## config.mk

```make
export PLATFORM = ihp-sg13g2
export DESIGN_NAME = mem_arbiter
export DESIGN_NICKNAME = d
export VERILOG_FILES = /design/src/rtl/mem_arb_pkg.sv /design/src/rtl/mem_arb_wait_cnt.sv /design/src/rtl/mem_arbiter.sv
export SDC_FILE = /design/constraint.sdc
export NUM_CORES = 1
export LEC_CHECK = 0
export BUFFER_PORTS_ARGS = -buffer_cell sg13g2_buf_4
export CORE_MARGIN = 25
export CORE_UTILIZATION = 43
export DETAILED_ROUTE_END_ITERATION = 10
export PLACE_DENSITY = 0.82
export SYNTH_ARGS = -nofsm -noshare
export SYNTH_HDL_FRONTEND = slang
export SYNTH_SLANG_ARGS = --single-unit
```

## constraint.sdc

```tcl
create_clock -name clk -period 0.85 [get_ports clk]
set_input_delay 0.0425 -clock clk [delete_from_list [all_inputs] [get_ports clk]]
set_output_delay 0.0425 -clock clk [all_outputs]
set_load 0.02 [all_outputs]
```

## src/rtl/mem_arb_pkg.sv

```systemverilog
`default_nettype none
// ============================================================================
//  Module      : mem_arb_pkg
//  Description : Shared types and constants for the instruction/data memory
//                arbiter: FSM state encoding and the default ROM/RAM split.
//  Revision    : 1.0  initial release
// ============================================================================
package mem_arb_pkg;

    // Arbiter FSM states: idle, fetch access, data access, response
    typedef enum logic [1:0] {
        IDLE   = 2'd0,
        IF_ACC = 2'd1,
        D_ACC  = 2'd2,
        RESP   = 2'd3
    } state_t;

    // Addresses below this boundary are ROM, at or above it are RAM
    localparam logic [31:0] C_ROM_LIMIT_DEFAULT = 32'h1000_0000;

endpackage
`default_nettype wire

```

## src/rtl/mem_arb_wait_cnt.sv

```systemverilog
`default_nettype none
// ============================================================================
//  Module      : mem_arb_wait_cnt
//  Description : Fairness counter for the memory arbiter. Counts consecutive
//                arbitrations lost by instruction fetch, saturating at
//                MAX_WAIT, and clears whenever fetch is granted.
//  Revision    : 1.0  initial release
// ============================================================================
module mem_arb_wait_cnt #(
    parameter int MAX_WAIT = 4
) (
    input  logic clk,
    input  logic reset,
    input  logic lose_i,     // fetch lost an arbitration this cycle
    input  logic grant_i,    // fetch was granted this cycle
    output logic at_max_o    // count has reached MAX_WAIT
);

    // A zero MAX_WAIT still needs a one-bit counter
    localparam int CNT_W = (MAX_WAIT < 1) ? 1 : $clog2(MAX_WAIT + 1);
    localparam logic [CNT_W-1:0] c_max = CNT_W'(MAX_WAIT);

    logic [CNT_W-1:0] r_count;

    // Saturating count of lost arbitrations, cleared on a fetch grant
    always_ff @(posedge clk) begin
        if (reset) begin
            r_count <= '0;
        end else if (grant_i) begin
            r_count <= '0;
        end else if (lose_i && (r_count != c_max)) begin
            r_count <= r_count + 1'b1;
        end
    end

    assign at_max_o = (r_count == c_max);

endmodule
`default_nettype wire

```

## src/rtl/mem_arbiter.sv

```systemverilog
`default_nettype none
// ============================================================================
//  Module      : mem_arbiter
//  Description : Two-port (instruction fetch / data) arbiter onto one shared
//                memory. Data normally wins; fetch wins once it has lost
//                MAX_WAIT consecutive arbitrations. Each access takes three
//                cycles: IDLE (grant) -> *_ACC (address out) -> RESP (ready).
//                Optional ROM write protection: define MEM_ARB_ROM_WP_EN to
//                suppress stores below ROM_LIMIT and flag them on err_o.
//  Revision    : 1.0  initial release
// ============================================================================
module mem_arbiter
    import mem_arb_pkg::*;
#(
    parameter int                    DATA_WIDTH = 32,
    parameter logic [DATA_WIDTH-1:0] ROM_LIMIT  = DATA_WIDTH'(C_ROM_LIMIT_DEFAULT),
    parameter int                    MAX_WAIT   = 4
) (
    input  logic                  clk,
    input  logic                  reset,
    input  logic                  if_req_i,
    input  logic [DATA_WIDTH-1:0] if_addr_i,
    output logic                  if_ready_o,
    output logic [DATA_WIDTH-1:0] if_rdata_o,
    input  logic                  d_req_i,
    input  logic                  d_we_i,
    input  logic [DATA_WIDTH-1:0] d_addr_i,
    input  logic [DATA_WIDTH-1:0] d_wdata_i,
    output logic                  d_ready_o,
    output logic [DATA_WIDTH-1:0] d_rdata_o,
    output logic                  mem_we_o,
    output logic [DATA_WIDTH-1:0] mem_addr_o,
    output logic [DATA_WIDTH-1:0] mem_wdata_o,
    input  logic [DATA_WIDTH-1:0] mem_rdata_i,
    output logic                  err_o
);

`ifdef MEM_ARB_ROM_WP_EN
    localparam logic c_wp_en = 1'b1;
`else
    localparam logic c_wp_en = 1'b0;
`endif

    state_t                r_state;
    logic                  r_if_ready;
    logic                  r_d_ready;
    logic                  r_err;
    logic                  r_blocked;     // store in flight was suppressed
    logic                  r_mem_we;
    logic [DATA_WIDTH-1:0] r_mem_addr;
    logic [DATA_WIDTH-1:0] r_mem_wdata;
    logic [DATA_WIDTH-1:0] r_if_rdata;
    logic [DATA_WIDTH-1:0] r_d_rdata;

    logic                  w_at_max;
    logic                  w_idle;
    logic                  w_pick_if;
    logic                  w_pick_d;
    logic                  w_block;

    assign w_idle    = (r_state == IDLE);
    // Fetch wins when alone, or when it has been starved long enough
    assign w_pick_if = if_req_i & (~d_req_i | w_at_max);
    assign w_pick_d  = d_req_i & ~w_pick_if;
    // Store into ROM space, only meaningful with write protection enabled
    assign w_block   = c_wp_en & d_we_i & (d_addr_i < ROM_LIMIT);

    mem_arb_wait_cnt #(
        .MAX_WAIT (MAX_WAIT)
    ) u_wait_cnt (
        .clk      (clk),
        .reset    (reset),
        .lose_i   (w_idle & if_req_i & w_pick_d),
        .grant_i  (w_idle & w_pick_if),
        .at_max_o (w_at_max)
    );

    // Arbitration FSM; all outputs are registered and default to idle values
    always_ff @(posedge clk) begin
        if (reset) begin
            r_state     <= IDLE;
            r_if_ready  <= 1'b0;
            r_d_ready   <= 1'b0;
            r_err       <= 1'b0;
            r_blocked   <= 1'b0;
            r_mem_we    <= 1'b0;
            r_mem_addr  <= '0;
            r_mem_wdata <= '0;
            r_if_rdata  <= '0;
            r_d_rdata   <= '0;
        end else begin
            r_if_ready  <= 1'b0;
            r_d_ready   <= 1'b0;
            r_err       <= 1'b0;
            r_mem_we    <= 1'b0;
            r_mem_addr  <= '0;
            r_mem_wdata <= '0;
            case (r_state)
                IDLE: begin
                    // Request fields are captured here so later changes on the
                    // request ports cannot disturb the access in flight
                    if (w_pick_if) begin
                        r_state    <= IF_ACC;
                        r_mem_addr <= if_addr_i;
                    end else if (w_pick_d) begin
                        r_state     <= D_ACC;
                        r_mem_addr  <= d_addr_i;
                        r_mem_wdata <= d_wdata_i;
                        r_mem_we    <= d_we_i & ~w_block;
                        r_blocked   <= w_block;
                    end
                end
                IF_ACC: begin
                    r_if_rdata <= mem_rdata_i;
                    r_if_ready <= 1'b1;
                    r_state    <= RESP;
                end
                D_ACC: begin
                    // Read data is captured for stores too; the requester ignores it
                    r_d_rdata <= mem_rdata_i;
                    r_d_ready <= 1'b1;
                    r_err     <= r_blocked;
                    r_blocked <= 1'b0;
                    r_state   <= RESP;
                end
                RESP: begin
                    r_state <= IDLE;
                end
                default: begin
                    r_state <= IDLE;
                end
            endcase
        end
    end

    assign if_ready_o  = r_if_ready;
    assign if_rdata_o  = r_if_rdata;
    assign d_ready_o   = r_d_ready;
    assign d_rdata_o   = r_d_rdata;
    assign mem_we_o    = r_mem_we;
    assign mem_addr_o  = r_mem_addr;
    assign mem_wdata_o = r_mem_wdata;
    assign err_o       = r_err;

endmodule
`default_nettype wire

```

---- Yosys cells after proc, flatten, opt, wreduce, memory -nomap -nowiden ----
Index checks and enable logic that the tools add are counted.
storage, ports and cells
  flip-flop bits (word level) ............. 138
  input bits .............................. 133
  output and inout bits ................... 132
  word-level logic and storage cells ...... 50
operators by class
  add/subtract/negate cells ............... 1
  equality and inequality tests ........... 8
  mux-type cells .......................... 10
  bitwise gates (word level) .............. 11
  reductions and logical operators ........ 9
operators with widths
  cell                                                    count
  two-way mux 32 bit                                      2
  OR reduction 2 bit                                      4
  one-hot mux 2 bit (3 select lines)                      1
  AND 1 bit                                               5
  inverter 1 bit                                          5
  == test 2 bit (second input constant)                   2
  two-way mux 1 bit                                       4
  two-way mux 2 bit                                       2
  OR reduction 4 bit                                      1
  adder 3 x 1 -> 3 bit (second input constant)            1
  == test 3 bit (second input constant)                   1
  inequality test 3 x 1 -> 1 bit (second input constant)  1
  inequality test 3 bit (second input constant)           1
  AND reduction 3 bit                                     1
  == test 2 x 1 -> 1 bit (second input constant)          1
  zero test 2 bit                                         1
  inequality test 2 x 1 -> 1 bit (second input constant)  1
  inequality test 2 bit (second input constant)           1
  one-hot mux 1 bit (2 select lines)                      1
  nonzero test 2 bit                                      1
  logical AND 1 bit                                       1
  OR 1 bit                                                1

---- Depth between registers and ports, before layout ----
  word-level depth ........................ 8
  gate-level depth with buffers ........... 7
  depth with buffers taken out ............ 4

---- Modules after synthesis ----
Synthesis repeated with hierarchy kept, for this count alone.
unflattened totals
  cell total of the unflattened synthesis .. 570
  area, all modules ....................... 10463.6 sq um
by module, submodules not included
  module            instances  cells an instance  area an instance (sq um)  sequential area each (sq um)
  mem_arbiter       1          554                10186.0                   6515.5
  mem_arb_wait_cnt  1          16                 277.6                     147.0

---- Worst setup path before layout ----
OpenSTA, ideal clock, no wires.
  kind .................................... register -> register
  start ................................... register r_state[1]
  end ..................................... register r_mem_wdata[10] (netlist: mem_wdata_o[10])
  library setup time ...................... 0.116 ns
  arrival ................................. 0.801 ns
  required time ........................... 0.734 ns
  path slack .............................. -0.067 ns
  stages on the path, launching flop included .. 8
  buffers on the path ..................... 3
  period minus slack after synthesis ...... 0.917 ns
  cell sequence ........................... dfrbpq_1 nor2_2 nand2b_1 buf_1 nor2b_1 buf_4 buf_8 and2_1
between the ends
  cells in the longest elaborated chain, start to end .. 3
RTL lines
  item                                 RTL line            RTL
  start: declaration                   mem_arbiter.sv:44   state_t r_state;
  start signal: assignment             mem_arbiter.sv:81   r_state <= IDLE;
  start signal: assignment             mem_arbiter.sv:103  r_state <= IF_ACC;
  start signal: assignment             mem_arbiter.sv:106  r_state <= D_ACC;
  zero test 2 bit                      mem_arbiter.sv:98   case (r_state)
  inverter 1 bit (no source line)      n/a
  OR reduction 4 bit (no source line)  n/a
  end signal: assignment               mem_arbiter.sv:108  r_mem_wdata <= d_wdata_i;
  end: declaration                     mem_arbiter.sv:51   logic [DATA_WIDTH-1:0] r_mem_wdata;
No other way between the ends.
A chain may end at the register's enable or synchronous reset.

---- Worst setup path after layout ----
  start ................................... register u_wait_cnt.r_count[2]
  end ..................................... register r_mem_addr[17] (netlist: mem_addr_o[17])
between the ends
  cells in the longest elaborated chain, start to end .. 7
RTL lines
  item                      RTL line                RTL
  start: declaration        mem_arb_wait_cnt.sv:23  logic [CNT_W-1:0] r_count;
  start signal: assignment  mem_arb_wait_cnt.sv:32  r_count <= r_count + 1'b1;
  == test 3 bit (*)         mem_arb_wait_cnt.sv:36  assign at_max_o = (r_count == c_max);
  OR 1 bit (*)              mem_arbiter.sv:63       assign w_pick_if = if_req_i & (~d_req_i | w_at_max);
  AND 1 bit (*)             mem_arbiter.sv:63
  inverter 1 bit            mem_arbiter.sv:64       assign w_pick_d = d_req_i & ~w_pick_if;
  AND 1 bit                 mem_arbiter.sv:64
  two-way mux 32 bit        mem_arbiter.sv:105      end else if (w_pick_d) begin
  two-way mux 32 bit (*)    mem_arbiter.sv:102      if (w_pick_if) begin
  end signal: assignment    mem_arbiter.sv:104      r_mem_addr <= if_addr_i;
  end signal: assignment    mem_arbiter.sv:107      r_mem_addr <= d_addr_i;
  end: declaration          mem_arbiter.sv:50       logic [DATA_WIDTH-1:0] r_mem_addr;
Mark *: on every way between the ends. The rest lies on a longest branch, timed or not.

==> flow_metrics.env <==
export IMPL_yosysTopAreaCellShare=0.684
export IMPL_drv_slew=0
export IMPL_rsz0062_at_grt="yes"
export IMPL_grt_pass1_wl_um=56300
export IMPL_p_clk_frac=0.407
export IMPL_routed_wl_metal4_um=4520
export IMPL_n_tap_cell=0
export IMPL_crit_chain="nor2b_2 -> a21oi_2 -> buf_8 -> buf_8 -> buf_16 -> a22oi_1 -> nor2_2"
export IMPL_violations="fanout limit, setup timing"
export IMPL_seq_power_share=0.454
export IMPL_setup_viol=116
export IMPL_dp_hpwl_um=22400
export IMPL_start_util=0.441
export IMPL_tightest_slew_ns=0.221
export IMPL_hold_viol=0
export IMPL_netlist_top_cells_area="dfrbpq_1 68%, nand2_1 9.8%, a21oi_1 6.2%, a22oi_1 3.7%, and2_1 3.1%"
export IMPL_critPathMaxStageDelay_ns=0.19
export IMPL_crit_arrival_ns=1.38
export IMPL_grt_max_degree=17
export IMPL_yosysUniqueCellTypes=23
export IMPL_pwr_share_comb=0.139
export IMPL_fmax_mhz=882
export IMPL_synth_largest_area_cell="dfrbpq_1"
export IMPL_utilization=0.903
export IMPL_worstSetupPathType="reg -> reg"
export IMPL_place_gp_congestion=0.597
export IMPL_status="complete, but fails checks"
export IMPL_die_area_um2=40200
export IMPL_finalWirelength_um=45200
export IMPL_worstSetupStartpointType="flop"
export IMPL_grt_usage=0.132
export IMPL_ios=265
export IMPL_synth_most_common_cell="dfrbpq_1"
export IMPL_finalWorstSetupSlack_ns=-0.283
export IMPL_netSwitchingFraction=0.202
export IMPL_leakagePower_nw=420
export IMPL_numCtsBuffers=49
export IMPL_finalNetCount=1266
export IMPL_cts_sinks=136
export IMPL_drt_metal2_wl_um=23700
export IMPL_required_ns=1.09
export IMPL_clk_latency_ns=0.38
export IMPL_ys_warn_count=1
export IMPL_crit_slowest_cell="dfrbpq_1"
export IMPL_first_pass_iters=4
export IMPL_intPower_w=0.0163
export IMPL_cts_clk_slew_worst_paths_ns=0.03
export IMPL_crit_path_end_kind="flop"
export IMPL_period_share=1.33
export IMPL_synth_seq_cells=136
export IMPL_final_setup_tns_ns=-13.81
export IMPL_synth_cell_area_um2=9750
export IMPL_antenna_found_initial=0
export IMPL_antenna_diode_count=0
export IMPL_drcViolationCount=0
export IMPL_cp_max_fo=7
export IMPL_cts_max_level=5
export IMPL_drt_iter0_drc=762
export IMPL_fin_crit_ns=1.13
export IMPL_drive_gt1_frac=0.403
export IMPL_via_per_inst=5.91
export IMPL_cts_tree="done"
export IMPL_die_w_um=201
export IMPL_overflow=0
export IMPL_area_growth_pct=105
export IMPL_rows=39
export IMPL_hold_class="in -> reg"
export IMPL_core_area_um2=22100
export IMPL_pwr_density_cell_nw_per_um2=1030
export IMPL_ant_nets=0
export IMPL_wl_per_cell_um=39.6
export IMPL_relSlewSlack=0.912
export IMPL_clk_path_buf_depth=3
export IMPL_p_sw_w=0.00412
export IMPL_die_h_um=201
export IMPL_root_buffer="buf_8"
export IMPL_synthCells=501
export IMPL_cap_violations=0
export IMPL_first_global_vias=6469
export IMPL_syn_area_per_cell_um2=19.5
export IMPL_dr_wl_metal3_um=17000
export IMPL_crit_top_cell="buf_8"
export IMPL_synth_ff_type="dfrbpq_1"
export IMPL_vias=6745
export IMPL_peakVddDrop_mv=41.6
export IMPL_skew_ns=0.0102
export IMPL_synth_seq_area_share=0.684
export IMPL_netlist_top_cells_count="136 x dfrbpq_1, 131 x nand2_1, 67 x a21oi_1, 37 x nor2_1"
export IMPL_drv_fanout=1
export IMPL_port_buffers=263
## power groups by stage
stage	clock, W	combinational [W]	sequential (W)
6_report	0.00832	0.00285	0.00927
3_5_place_dp	0	0.00185	0.00930
4_1_cts	0.00806	0.00234	0.00924
2_1_floorplan	0	0.000514	0.00947
5_1_grt	0.00859	0.00297	0.00928
3_3_place_gp	0	0.00183	0.00929
## critical path, delay by kind of cell, from the launching register on
family | cells | cell delay (ns)
AOI/OAI and AO/OA | 2 | 0.28
buffers and inverters | 3 | 0.26
DFF | 1 | 0.19
and+or+nand+nor | 2 | 0.27
## routing by layer
layer / up-vias / part of all wire / GRT usage
Metal2: 3358 / 0.52 / 0.354
Metal4: 7 / 0.10 / 0.0140
Metal5: - / 0.00035 / 0
Metal3: 477 / 0.38 / 0.181
Metal1: 2903 / - / -
## cell type report
cell class | instances | area [um^2]
Multi-Input combinational cell | 323 | 3050
Clock buffer | 51 | 1520
Tie cell | 137 | 994
Clock inverter | 8 | 43.5
Fill cell | 485 | 2150
Timing Repair Buffer | 484 | 7630
Sequential cell | 136 | 6670
Inverter | 2 | 23.6
## placed cells by master, fill, tap and decap left out, types with 3 or more instances in the layout
| master | instances |
|---|---|
| nor2b_2 | 5 |
| buf_8 | 70 |
| buf_16 | 26 |
| dlygate4sd3_1 | 131 |
| a21oi_2 | 28 |
| buf_1 | 30 |
| dfrbpq_1 | 132 |
| buf_2 | 13 |
| nor2_2 | 12 |
| nor2b_1 | 3 |
| a22oi_1 | 33 |
| tiehi | 136 |
| and2_1 | 31 |
| buf_4 | 265 |
| nor2_1 | 26 |
| nand2_1 | 101 |
| inv_1 | 9 |
| dfrbpq_2 | 4 |
| nand2_2 | 30 |
| a21oi_1 | 40 |
## per-stage QoR
step	hold slack [ns]	instances	instance area (um^2)	worst slack [ns]	total power, W
after floorplan	0.129	636	10800	-0.0329	0.00998
after global placement	0.194	931	15100	-0.0434	0.0111
after detailed placement	0.195	932	15200	-0.211	0.0112
after CTS	0.0388	1130	19200	-0.0747	0.0196
after global routing	0.147	1141	19900	-0.288	0.0208
final	0.160	1141	19900	-0.283	0.0204
## worst paths after layout
check                                                        start                            endpoint  slack, ns  cells past startpoint
worst max-delay path            u_wait_cnt.r_count[2]$_SDFFE_PP0P_           mem_addr_o[17]$_SDFF_PP0_      -0.28                      7
worst min-delay path                                      if_req_i  u_wait_cnt.r_count[2]$_SDFFE_PP0P_       0.16                      5
worst max register to register  u_wait_cnt.r_count[2]$_SDFFE_PP0P_           mem_addr_o[17]$_SDFF_PP0_      -0.28                      7
worst min register to register          if_rdata_o[6]$_SDFFE_PP0P_          if_rdata_o[6]$_SDFFE_PP0P_       0.29                      2
## flip-flops by register name (all words and copies together), names as in the netlist
register	flops
mem_we_o	1
r_state	2
u_wait_cnt.r_count	3
mem_wdata_o	32
mem_addr_o	32
d_rdata_o	32
if_rdata_o	32
d_ready_o	1
if_ready_o	1
## cell families after synthesis
group,Yosys count,share of synthesized area
XOR/XNOR,1,0.00149
other,2,0.00149
buffers and inverters,40,0.0359
AND/OR/NAND/NOR,217,0.172
flip-flops,136,0.684
AO/OA/AOI/OAI,105,0.105
## what timing repair did
item	CTS	global route
setup endpoints to repair	72	98
hold endpoints to repair	134	0
pin swaps	26	52
hold buffers	131	0
setup buffers	8	16
gates resized for setup	31	111
Power figures use the tool's default switching activity.
